`config.mk`:
```
export PLATFORM = asap7
export DESIGN_NAME = demux_1n_stream
export DESIGN_NICKNAME = d
export VERILOG_FILES = /design/src/rtl/demux_1n_stream.sv
export SDC_FILE = /design/constraint.sdc
export NUM_CORES = 1
export LEC_CHECK = 0
export ABC_AREA = 1
export BUFFER_PORTS_ARGS = -buffer_cell BUFx2_ASAP7_75t_R
export CORE_MARGIN = 3
export CORE_UTILIZATION = 35
export CORNER = BC
export DETAILED_ROUTE_END_ITERATION = 8
export GPL_TIMING_DRIVEN = 0
export PLACE_DENSITY = 0.56
export SLEW_MARGIN = 30
export SYNTH_ARGS = -nofsm -noshare
export SYNTH_HDL_FRONTEND = slang
export SYNTH_SLANG_ARGS = --single-unit
```
`constraint.sdc`:
```
# times in ps, capacitances in fF
create_clock -name clk -period 150 [get_ports clk]
set_input_delay 30 -clock clk [delete_from_list [all_inputs] [get_ports clk]]
set_output_delay 30 -clock clk [all_outputs]
set_load 0.5 [all_outputs]
```
`src/rtl/demux_1n_stream.sv`:
```
// rtl/demux_1n_stream.sv - registered 1-to-N stream demultiplexer
//
// Routes one DATA_W-bit input beat per cycle into one of N_CH single-entry
// output registers, each with its own valid/ready handshake. The target comes
// from sel (mode=0) or from an internal round-robin pointer (mode=1).
// The round-robin pointer exists only when DEMUX_SCAN_EN is defined. Without
// it, mode is ignored and the target is always sel.
//
// Ports:
//   clk, rst     rising-edge clock, synchronous active-high reset
//   din          input beat
//   din_valid    input beat present
//   din_ready    beat accepted this cycle (combinational from sel/mode/state)
//   sel, mode    manual target select / 1 = round-robin scan
//   dout         channel k at [k*DATA_W +: DATA_W]
//   dout_valid   channel k holds a beat
//   dout_ready   consumer k takes its beat
//   cur_sel      effective target this cycle
//   err          sticky: a beat was offered to a channel index >= N_CH
module demux_1n_stream #(
  parameter int DATA_W = 8,
  parameter int N_CH = 4,
  localparam int SEL_W = $clog2(N_CH)
) (
  input  logic                   clk,
  input  logic                   rst,
  input  logic [DATA_W-1:0]      din,
  input  logic                   din_valid,
  output logic                   din_ready,
  input  logic [SEL_W-1:0]       sel,
  input  logic                   mode,
  output logic [N_CH*DATA_W-1:0] dout,
  output logic [N_CH-1:0]        dout_valid,
  input  logic [N_CH-1:0]        dout_ready,
  output logic [SEL_W-1:0]       cur_sel,
  output logic                   err
);

  localparam logic [SEL_W:0] N_CH_W = (SEL_W+1)'(N_CH);

  logic [SEL_W-1:0]  tgt;
  logic              in_range;
  logic              tgt_full;
  logic              tgt_drain;
  logic              accept;
  logic [N_CH-1:0]   hit;
  logic [N_CH-1:0]   valid_q;
  logic [DATA_W-1:0] data_q [N_CH];
  logic              err_q;

`ifdef DEMUX_SCAN_EN
  logic [SEL_W-1:0] ptr;

  assign tgt = mode ? ptr : sel;

  // The pointer only moves on an accepted beat, so a blocked channel stalls
  // the scan rather than being skipped.
  always_ff @(posedge clk) begin
    if (rst) begin
      ptr <= '0;
    end else if (mode && accept) begin
      if (ptr == SEL_W'(N_CH - 1)) begin
        ptr <= '0;
      end else begin
        ptr <= ptr + SEL_W'(1);
      end
    end
  end
`else
  logic unused_mode;

  assign unused_mode = mode;
  assign tgt = sel;
`endif

  assign cur_sel  = tgt;
  assign in_range = ({1'b0, tgt} < N_CH_W);

  // Look up the target channel state with a compare loop so an out-of-range
  // target never indexes past the end of the channel vectors.
  always_comb begin
    tgt_full  = 1'b0;
    tgt_drain = 1'b0;
    for (int k = 0; k < N_CH; k++) begin
      if (tgt == SEL_W'(k)) begin
        tgt_full  = valid_q[k];
        tgt_drain = dout_ready[k];
      end
    end
  end

  // Out-of-range beats are swallowed (ready=1) so the source never deadlocks.
  // For in-range targets, a draining channel can be refilled in the same cycle.
  assign din_ready = !in_range || !tgt_full || tgt_drain;
  assign accept    = din_valid && din_ready && in_range;

  always_comb begin
    hit = '0;
    for (int k = 0; k < N_CH; k++) begin
      hit[k] = accept && (tgt == SEL_W'(k));
    end
  end

  // A refill takes priority over a drain, which keeps valid high with new data.
  // The data register is left alone on drain so dout holds its last value.
  always_ff @(posedge clk) begin
    if (rst) begin
      valid_q <= '0;
      for (int k = 0; k < N_CH; k++) begin
        data_q[k] <= '0;
      end
    end else begin
      for (int k = 0; k < N_CH; k++) begin
        if (hit[k]) begin
          data_q[k]  <= din;
          valid_q[k] <= 1'b1;
        end else if (dout_ready[k]) begin
          valid_q[k] <= 1'b0;
        end
      end
    end
  end

  always_ff @(posedge clk) begin
    if (rst) begin
      err_q <= 1'b0;
    end else if (din_valid && !in_range) begin
      err_q <= 1'b1;
    end
  end

  always_comb begin
    dout = '0;
    for (int k = 0; k < N_CH; k++) begin
      dout[k*DATA_W +: DATA_W] = data_q[k];
    end
  end

  assign dout_valid = valid_q;
  assign err        = err_q;

endmodule

```
* After elaboration in Yosys (flattened, before gate mapping)
Memories as Yosys holds them, arrays and structs flattened.
Index checks and enable logic that the tools add are counted.
W data, S select, Z words.
** Storage, ports and cells
- Bits in latches :: 0
- Memories :: 1
- Memory bits (read-only) :: 0
- Flip-flop bits (word level) :: 4
- Memory bits (writable) :: 32
- Output and inout bits :: 40
** Operators by class
- Equality and inequality tests :: 3
- Divide/modulo/power cells :: 0
- $lt $le $gt $ge :: 0
- Add/subtract/negate cells :: 0
- Bitwise operators :: 4
- Multiplexer cells :: 34
- Multipliers :: 0
- Shift-type cells :: 0
- Reduce and logical (&&, ||, !) cells :: 12
** Memory list
- data_q :: depth 4, width 8, rd ports 4, clocked after Yosys merged registers in 0, wr ports 4, line 48 : logic [DATA_W-1:0] data_q [N_CH];
** Operator list (number)
- $mux W8 :: 4
- $mux W1 :: 30
- $reduce_bool A2 Y1 :: 4
- $logic_and A1 B1 Y1 :: 5
- $eq A2 B2 Y1 const B :: 2
- $or A1 B1 Y1 :: 4
- $eq A2 B1 Y1 const B :: 1
- $logic_not A2 Y1 :: 1
- $logic_not A1 Y1 :: 1
- $logic_or A1 B1 Y1 :: 1

* Longest topological paths before layout
Gate-level depths: netlist of run 1.
- Depth in word-level cells :: 13
- Gate-level depth with buffers :: 9

* Least setup slack after synthesis of run 1
No wires, ideal clock.
- Kind :: input to register
- Start point :: input sel[1]
- End point :: memory data_q[1][0]
- Arrival :: 150.7 ps
- Library setup time :: 15.1 ps
- Stages :: 9
- Required time :: 134.9 ps
- Path buffers :: 1
- Slack :: -15.8 ps
- Cells stage by stage :: BUFx12f > INVx8 > NAND2x2 > NOR2x2 > NOR2x2 > AOI21x1 > AOI21x1 > NAND2x1 > NAND2x1
** RTL lines
- start, declared :: line 30 : input logic [SEL_W-1:0] sel,
- end, declared :: line 48

* Final worst setup path of run 1
- Start point :: register valid_q[2] (netlist: dout_valid[2])
- End point :: output din_ready
** On the way
- Word-level cells in the longest chain between the ends :: 4
** Ends and longest elaborated chain
- start, declared :: line 47 : logic [N_CH-1:0] valid_q;
- start signal, assigned :: line 108 : valid_q <= '0;
- start signal, assigned by index :: line 116 : valid_q[k] <= 1'b1;
- start signal, assigned by index :: line 118 : valid_q[k] <= 1'b0;
- $mux W1 (2 in a row) :: line 85 : if (tgt == SEL_W'(k)) begin
- $logic_not A1 Y1 :: line 94 : assign din_ready = !in_range || !tgt_full || tgt_drain;
- $logic_or A1 B1 Y1 :: line 94
- end, declared :: line 29 : output logic din_ready,
Every way passes these cells.

==> results of run 1 <==
metrics by stage:
| stage | util, % | setup TNS, ps | power [mW] |
|---|---|---|---|
| after floorplan | - | -464 | 0.488 |
| after global placement | 43.6 | -1457 | 0.520 |
| after detailed placement | 43.6 | -1495 | 0.520 |
| after CTS | 48.3 | -439 | 0.738 |
| after global routing | 49.1 | -701 | 0.758 |
| final | 49.1 | -420 | 0.735 |
kinds of logic (layout without fill, tap and decap cells):
kind of cell | count (synthesis) | in the layout | synth area share (%)
AOI/OAI and AO/OA | 16 | 16 | 6.23
DFF | 36 | 36 | 36.2
buffers and inverters | 62 | 130 | 12.3
and+or+nand+nor | 116 | 118 | 45.1
other | 1 | 1 | 0.151
per-layer routing:
| metal | global-route usage [%] | part of all wire (%) | vias up |
|---|---|---|---|
| M7 | 0 | 0 | - |
| M2 | 7.33 | 38 | 953 |
| M5 | 1.26 | 4.7 | 2 |
| M1 | - | - | 820 |
| M4 | 3.38 | 18 | 31 |
| M3 | 5.54 | 39 | 88 |
| M6 | 0 | 0 | 0 |
worst paths after layout:
check / startpoint / end / cells past startpoint
max: dout_valid[2] / din_ready / 5
min: din[6] / data_q[3][6] / 3
max reg2reg: dout_valid[1] / data_q[1][4] / 9
min reg2reg: data_q[1][1] / data_q[1][1] / 3
cell usage in the layout, fill, tap and decap left out:
master	synthesis	layout
OA21x2	4	4
AND4x1	2	2
BUFx2	17	62
TIELOx1	1	1
NAND2x1	67	44
BUFx3	0	13
NOR2x1	5	5
NAND2x2	3	26
BUFx12f	1	1
AOI21x1	7	7
INVx2	0	5
DFFHQNx2	0	1
OAI21x1	5	5
DFFHQNx1	36	35
INVx1	42	37
BUFx6f	0	9
NOR2x2	7	9
BUFx4f	0	1
INVx8	1	1
INVx4	1	1
NAND3x1	32	32
synthesized netlist by cell type (all sizes together):
cell,number
NOR2,12
DFFHQN,36
TIELO,1
AND4,2
AOI21,7
NAND3,32
BUF,18
NAND2,70
OAI21,5
INV,44
OA21,4
flip-flops by register name (all words and copies together) (netlist names):
name        flops
dout_valid      4
data_q         32
timing repair:
item / in CTS / in global routing
cloned: 4 / 0
endpoints found under the setup margin: 37 / 41
setup buffers: 10 / 3
pin swaps: 26 / 23
resized for setup: 33 / 11
cell type report:
cell class | instances | area, um^2
tap | 64 | 1.87
buffer | 18 | 1.65
inverter | 44 | 2.14
sequential | 36 | 10.5
multi-input combinational | 134 | 16.5
fill | 445 | 39.9
timing repair buffer | 60 | 5.07
tie | 1 | 0.0437
clock buffer | 8 | 0.627
worst max-delay path, cell delays in order (launching register included):
cell	delay (ps)
DFFHQNx1	44
NOR2x1	13
NOR2x1	13
NOR2x2	12
NAND2x1	9
BUFx3	13
power groups by stage:
| stage | sequential, mW | clock (mW) | combinational [mW] |
|---|---|---|---|
| 6_report | 0.378 | 0.198 | 0.158 |
| 3_5_place_dp | 0.394 | 0 | 0.126 |
| 5_1_grt | 0.379 | 0.212 | 0.167 |
| 2_1_floorplan | 0.393 | 0 | 0.0944 |
| 3_3_place_gp | 0.394 | 0 | 0.126 |
| 4_1_cts | 0.378 | 0.204 | 0.155 |
==> results.tsv, run 1 <==
stage	metric	value	unit
clocking	clk_latency	38	ps
synth	syn_nets	249	
routing	dr.pass1.iters	3	
power_and_ir_drop	combinationalPowerShare	21.5	%
timing	rsz0062_at_grt	yes	
placed_design	pre_cts_slack	-46.9	ps
timing	worst_pin_slew	51.8	ps
routing	wl_m4	115	um
clocking	clockRootBuffer	BUFx2	
synth	yosysWarnings	1	
synth	synth_area_leaders	DFFHQNx1 36%, NAND2x1 20%, NAND3x1 18%, INVx1 6.3%, BUFx2 4.3%	
clocking	hold_buffers	0	
routing	drc	0	
setup_path	required	120	ps
power_and_ir_drop	internal_power	0.513	mW
synth	ys_seq_elements	36	
routing	route.m3.wl	255	um
timing	fin_crit_sh	115	%
power_and_ir_drop	ir_drop	0.00440	V
clocking	htree_levels	2	
clocking	clk_pin_slew	25	ps
clocking	clkSinkCount	36	
grt	grt.total_usage	3.52	%
run_status	violations	setup timing	
timing	finalHoldViolCount	0	
routing	vias_per_cell	5.19	
clocking	cts-buffers-inserted	5	
timing	finalMaxSlewViolations	0	
flow_run	maxCapViolCount	0	
placed_design	gp_congestion	0.518	
synth	synth_area_per_cell	0.126	um^2
die	design.core.area	78.4	um^2
die	io_pins	58	
synth	synth_top_area_share	36.2	%
cells_and_area	area_growth	32.5	%
power_and_ir_drop	swShare	30.2	%
timing	setup_viol	39	
power_and_ir_drop	seqPwrFrac	51.5	%
synth	yosysTopAreaCell	DFFHQNx1	
power_and_ir_drop	p_leak	25.6	nW
cells_and_area	layout-drive-gt1-share	44.2	%
cells_and_area	final_area	38.4	um^2
synth	yosys.cell_types.count	16	
grt	grt-ovfl-total	0	
setup_path	critical_path_arrival	143	ps
min_path	hold_path_class	input port to flip-flop	
routing	drtAntennaViolNets	0	
die	dieArea	228	um^2
die	rows	32	
synth	syn_inst	231	
power_and_ir_drop	clkPwrFrac	27.0	%
setup_path	criticalPathCategory	flip-flop to output pin	
run_status	status	complete, but fails checks	
die	fp.dieW	15.1	um
grt	grt_pass1_wl	970	um
setup_path	cp_max_fo	2	
timing	max_freq	5780	MHz
clocking	cts_tree	done	
placed_design	post_dp_cell_area	34.2	um^2
placed_design	dp.final_hpwl	510	um
cells_and_area	layout.nets	318	
synth	ys_seq_area_share	36.2	%
timing	setup_ws	-23.2	ps
synth	mappedNetlistArea	29.0	um^2
power_and_ir_drop	powerDensity	19100	nW/um^2
routing	wl_per_cell	1.79	um
die	die_y	15.1	um
grt	grt_pass1_vias	1745	
placed_design	dpl.cell_count	340	
timing	slew-limit-headroom	83.8	%
grt	grt_max_degree	11	
placed_design	portBuffers	45	
clocking	clock_path_buffers	2	
setup_path	rrSetupSlack	-18	ps
power_and_ir_drop	switching_power	0.222	mW
die	start_util	37.0	%
routing	drt_iter0_drc	23	
cells_and_area	stdcell_count	365	
routing	vias	1894	
routing	wl_m2	250	um
cells_and_area	antennaDiodeCount	0	
timing	finClkSkew	3.63	ps
timing	min_period	173	ps
setup_path	worstSetupEndpointType	output pin	
timing	hold_ws	13.2	ps
setup_path	worst_setup_path_start_kind	flip-flop	
routing	wirelength	653	um
Note: power is estimated with default switching activity, not from simulation.
==> inputs of run 2 (changes only) <==
--- a/config.mk
+++ b/config.mk
@@ -12,7 +12,7 @@
 export CORNER = BC
 export DETAILED_ROUTE_END_ITERATION = 8
 export GPL_TIMING_DRIVEN = 0
-export PLACE_DENSITY = 0.56
+export PLACE_DENSITY = 0.63
 export SLEW_MARGIN = 30
 export SYNTH_ARGS = -nofsm -noshare
 export SYNTH_HDL_FRONTEND = slang
==> results.tsv, run 2 (synthesis results as in run 1) <==
stage	metric	value	unit
setup_path	criticalPathCategory	flip-flop to output pin	
grt	grt_pass1_wl	1020	um
power_and_ir_drop	powerDensity	20700	nW/um^2
routing	dr.pass1.iters	4	
power_and_ir_drop	p_leak	26.8	nW
die	design.core.area	78.4	um^2
run_status	violations	setup timing	
timing	setup_viol	38	
flow_run	maxCapViolCount	0	
clocking	clkSinkCount	36	
die	dieArea	228	um^2
clocking	clk_latency	39	ps
cells_and_area	final_cell_mix	60 x BUFx2, 37 x INVx1, 36 x DFFHQNx1	
die	fp.dieW	15.1	um
timing	slew-limit-headroom	84.5	%
power_and_ir_drop	ir_drop	0.00498	V
setup_path	r2r_start	dout_valid[1]	
clocking	hold_buffers	0	
cells_and_area	area_growth	36.1	%
routing	wirelength	673	um
timing	finClkSkew	3.63	ps
timing	finalHoldViolCount	0	
grt	use_m4	3.26	%
die	io_pins	58	
setup_path	rrSetupSlack	-23	ps
timing	min_period	177	ps
clocking	cts-buffers-inserted	5	
routing	drtAntennaViolNets	0	
grt	grt_pass1_vias	1850	
cells_and_area	final_common_cell	BUFx2	
setup_path	r2r-end	data_q[0][2]	
grt	grtUsagem2	7.53	%
cells_and_area	layout.nets	321	
routing	drc	0	
clocking	clk_pin_slew	25	ps
routing	vias_per_cell	5.39	
clocking	clock_path_buffers	2	
cells_and_area	utilization	50.4	%
timing	fin_tns_setup	-698	ps
min_path	hold_path_depth	3	
setup_path	ff2ff_path_depth	9	
die	die_y	15.1	um
grt	grt.total_usage	3.65	%
placed_design	dp.final_hpwl	521	um
grt	busiest_layer	M2	
timing	fin_crit_sh	118	%
setup_path	cp_max_fo	2	
die	rows	32	
clocking	clockRootBuffer	BUFx2	
placed_design	pre_cts_slack	-46.3	ps
min_path	worstHoldStart	din[1]	
timing	rsz0062_at_grt	yes	
setup_path	worst_setup_path_start_kind	flip-flop	
cells_and_area	top_register	data_q	
timing	setup_ws	-26.8	ps
min_path	hold_path_class	input port to flip-flop	
routing	vias	1982	
grt	grt-ovfl-total	0	
timing	finalMaxSlewViolations	0	
clocking	htree_levels	2	
setup_path	required	120	ps
routing	drt_iter0_drc	11	
cells_and_area	layout-drive-gt1-share	47.4	%
setup_path	worstSetupEndpointType	output pin	
timing	worst_pin_slew	49.6	ps
cells_and_area	largest_register_ffs	32	
die	start_util	37.0	%
cells_and_area	fillers	438	
grt	grt_util_m3	5.97	%
placed_design	portBuffers	45	
routing	wl_per_cell	1.83	um
clocking	cts_tree	done	
run_status	status	complete, but fails checks	
min_path	hold_end	data_q[1][1]	
timing	hold_ws	13.3	ps
grt	grt_max_degree	12	
placed_design	gp_congestion	0.513	
setup_path	critical_path_arrival	147	ps
timing	max_freq	5660	MHz
cells_and_area	antennaDiodeCount	0	
==> run 2: changes by cell type in the layout (fill, tap and decap cells not counted) <==
| cell | previous run | this run |
|---|---|---|
| BUFx3 | 13 | 17 |
| BUFx12 | 0 | 2 |
| DFFHQNx2 | 1 | 0 |
| NAND2x2 | 26 | 35 |
| BUFx2 | 62 | 60 |
| DFFHQNx1 | 35 | 36 |
| BUFx6f | 9 | 8 |
| NAND2x1 | 44 | 35 |
==> run 2: critical path: stages, from the launching register on <==
cell	delay (ps)
DFFHQNx1	46
NOR2x1	14
NOR2x1	14
NOR2x2	10
NAND2x1	10
BUFx3	14
==> run 2: metrics by stage <==
step / total power [mW] / cells / instance area [um^2]
after floorplan: 0.488 / 231 / 29.0
after global placement: 0.520 / 340 / 34.2
after detailed placement: 0.520 / 340 / 34.2
after CTS: 0.815 / 366 / 38.5
after global routing: 0.839 / 368 / 39.5
final: 0.816 / 368 / 39.5
==> run 2: cell type report <==
type	count	area [um^2]	area share, %
buffer	18	1.65	4.17
clock buffer	8	0.948	2.40
inverter	44	2.14	5.43
multi-input combinational	134	17.1	43.2
sequential	36	10.5	26.6
tap	64	1.87	4.73
tie	1	0.0437	0.111
timing repair buffer	63	5.28	13.4
==> run 2: worst max-delay path by stage <==
| stage | from | endpoint | slack [ps] |
|---|---|---|---|
| finish | dout_valid[0] | din_ready | -27 |
| CTS | dout_valid[0] | din_ready | -26 |
| global route | dout_valid[0] | din_ready | -34 |
| detailed placement | sel[0] | data_q[0][0] | -46 |
| global placement | sel[0] | data_q[0][6] | -46 |
| floorplan | dout_valid[3] | data_q[1][0] | -14 |
==> run 2: report_power, final <==
part	total (mW)	leakage [nW]	switching [mW]	internal, mW
combinational	0.163	20.1	0.102	0.0606
clock	0.274	0.761	0.124	0.151
sequential	0.378	5.92	0.00370	0.375
==> run 2: repair_timing <==
item                                    4_1_cts  5_1_grt
setup buffers                                14        2
gates cloned                                  4        0
endpoints found under the hold margin         0        0
gates resized for setup                      32       19
pin swaps                                    40       24
endpoints found under the setup margin       37       41
==> run 2: layer usage <==
layer,vias up,routed length (um)
M7,-,0
M6,0,0
M5,0,28
M4,29,117
M3,99,280
M2,1028,246
M1,826,-
==> inputs of run 3 (changes only) <==
--- a/config.mk
+++ b/config.mk
@@ -5,14 +5,12 @@
 export SDC_FILE = /design/constraint.sdc
 export NUM_CORES = 1
 export LEC_CHECK = 0
-export ABC_AREA = 1
 export BUFFER_PORTS_ARGS = -buffer_cell BUFx2_ASAP7_75t_R
 export CORE_MARGIN = 3
 export CORE_UTILIZATION = 35
 export CORNER = BC
 export DETAILED_ROUTE_END_ITERATION = 8
-export GPL_TIMING_DRIVEN = 0
-export PLACE_DENSITY = 0.63
+export PLACE_DENSITY = 0.64
 export SLEW_MARGIN = 30
 export SYNTH_ARGS = -nofsm -noshare
 export SYNTH_HDL_FRONTEND = slang
==> results.tsv, run 3 <==
stage	metric	value	unit
setup_path	worst_setup_path_start_kind	flip-flop	
clocking	htree_levels	2	
synth	synth_area_per_cell	0.133	um^2
synth	ys_seq_elements	36	
power_and_ir_drop	internal_power	0.543	mW
cells_and_area	fillers	388	
timing	max_freq	5260	MHz
cells_and_area	utilization	46.7	%
setup_path	worstSetupEndpointType	output pin	
timing	finalMaxSlewViolations	0	
timing	finalHoldViolCount	0	
timing	setup_viol	1	
setup_path	cp_max_fo	2	
placed_design	pre_cts_slack	-2.25	ps
cells_and_area	final_cell_mix	59 x BUFx2, 37 x INVx1, 36 x DFFHQNx1	
timing	setup_ws	-40.3	ps
synth	synth.most_common_cell	INVx1	
die	io_pins	58	
power_and_ir_drop	switching_power	0.185	mW
synth	synth_area_leaders	DFFHQNx1 45%, OA211x2 9.0%, AO21x1 7.1%, INVx1 7.1%, NOR2x1 6.8%	
placed_design	dpl.cell_count	289	
cells_and_area	stdcell_count	297	
grt	grt_max_degree	19	
grt	grt_pass1_vias	1662	
grt	grt-ovfl-total	0	
routing	drt_iter0_drc	31	
power_and_ir_drop	p_total	0.729	mW
cells_and_area	layout-drive-gt1-share	47.3	%
cells_and_area	layout.nets	256	
cells_and_area	top_register	data_q	
placed_design	dp.final_hpwl	475	um
synth	synth_top_area_share	45.1	%
run_status	status	complete, but fails checks	
placed_design	post_dp_cell_area	28.8	um^2
synth	yosysTopAreaCell	DFFHQNx1	
routing	vias	1683	
die	design.core.area	63.4	um^2
setup_path	rrSetupSlack	8	ps
placed_design	portBuffers	55	
clocking	hold_buffers	0	
power_and_ir_drop	powerDensity	24600	nW/um^2
routing	wirelength	602	um
routing	drc	0	
cells_and_area	largest_register_ffs	32	
grt	grt_pass1_wl	887	um
cells_and_area	final_area	29.6	um^2
die	fp.dieW	14.2	um
power_and_ir_drop	p_leak	17.4	nW
timing	worst_pin_slew	53.4	ps
timing	min_period	190	ps
grt	grt.total_usage	3.67	%
setup_path	required	120	ps
clocking	cts_tree	done	
die	dieArea	200	um^2
synth	syn_inst	175	
routing	drtAntennaViolNets	0	
cells_and_area	final_common_cell	BUFx2	
clocking	clkSinkCount	36	
power_and_ir_drop	seqPwrFrac	53.3	%
power_and_ir_drop	ir_drop	0.00497	V
clocking	postCtsSetupBuffers	0	
synth	syn_nets	193	
synth	yosys.cell_types.count	22	
synth	ys_seq_area_share	45.1	%
timing	slew-limit-headroom	83.3	%
setup_path	critical_path_arrival	160	ps
die	die_y	14.2	um
run_status	violations	setup timing	
clocking	clockRootBuffer	BUFx2	
die	rows	29	
timing	rsz0062_at_grt	yes	
power_and_ir_drop	clkPwrFrac	30.8	%
routing	wl_per_cell	2.03	um
timing	hold_ws	5.27	ps
power_and_ir_drop	combinationalPowerShare	15.9	%
placed_design	gp_congestion	0.507	
clocking	clk_latency	39	ps
synth	synthArstFlopShare	0	%
routing	dr.pass1.iters	3	
clocking	cts-buffers-inserted	5	
setup_path	criticalPathCategory	flip-flop to output pin	
clocking	clk_pin_slew	26	ps
clocking	clock_path_buffers	2	
flow_run	maxCapViolCount	0	
timing	fin_crit_sh	127	%
synth	synth_common_cells	38 x INVx1, 36 x DFFHQNx1, 19 x AO21x1, 18 x NOR2x1, 18 x OA211x2	
cells_and_area	area_growth	27.2	%
synth	synthFlopType	DFFHQNx1	
min_path	hold_path_class	input port to flip-flop	
timing	fin_tns_setup	-40.3	ps
timing	finClkSkew	3.81	ps
die	start_util	36.7	%
synth	mappedNetlistArea	23.3	um^2
synth	yosysWarnings	1	
power_and_ir_drop	swShare	25.4	%
cells_and_area	antennaDiodeCount	0	
routing	vias_per_cell	5.67	
## run 3: final cells by class
| cell class | instances | area, um^2 | area share (%) |
|---|---|---|---|
| repair buffers | 67 | 5.15 | 17.4 |
| clock buffers | 7 | 0.671 | 2.26 |
| clock inverters | 1 | 0.0729 | 0.246 |
| flip-flops and latches | 36 | 10.5 | 35.4 |
| tie cells | 1 | 0.0437 | 0.148 |
| well taps | 58 | 1.69 | 5.71 |
| inverters | 40 | 1.88 | 6.35 |
| multi-input cells | 87 | 9.62 | 32.5 |
## run 3: layer usage
layer / GRT usage (%) / routed length (um)
M6: 0 / 0
M2: 7.22 / 230
M5: 1.66 / 32
M7: 0 / 0
M3: 6.08 / 238
M4: 3.29 / 101
## run 3: path summary, 6_finish.rpt
path / start / end / cells past startpoint
hold reg to reg: data_q[1][7] / data_q[1][7] / 2
setup reg to reg: dout_valid[0] / data_q[0][5] / 4
setup / recovery: dout_valid[0] / din_ready / 4
hold / removal: din[7] / data_q[0][7] / 2
## run 3: repair_timing
item / in CTS / in global routing
pin swaps: 0 / 0
setup endpoints to repair: 1 / 2
gates resized for setup: 1 / 2
## run 3: kinds of logic (layout without fill, tap and decap cells)
| group | count (synthesis) | after routing | synth area share, % |
|---|---|---|---|
| AOI/OAI and AO/OA | 58 | 58 | 28.1 |
| buffers and inverters | 51 | 115 | 13.4 |
| DFF | 36 | 36 | 45.1 |
| other | 1 | 1 | 0.188 |
| and+or+nand+nor | 29 | 29 | 13.3 |
## run 3: power by group through the flow
stage          registers, mW  clock network [mW]  logic, mW
6_report               0.388               0.225      0.116
5_1_grt                0.390               0.239      0.123
3_5_place_dp           0.403                   0      0.117
3_3_place_gp           0.403                   0      0.116
2_1_floorplan          0.402                   0     0.0744
4_1_cts                0.388               0.228      0.118
## run 3: critical path, stage by stage, from the launching register on
cell and delay (ps):
DFFHQNx1 42, OR3x1 24, OA211x2 26, AO21x1 16, BUFx3 13
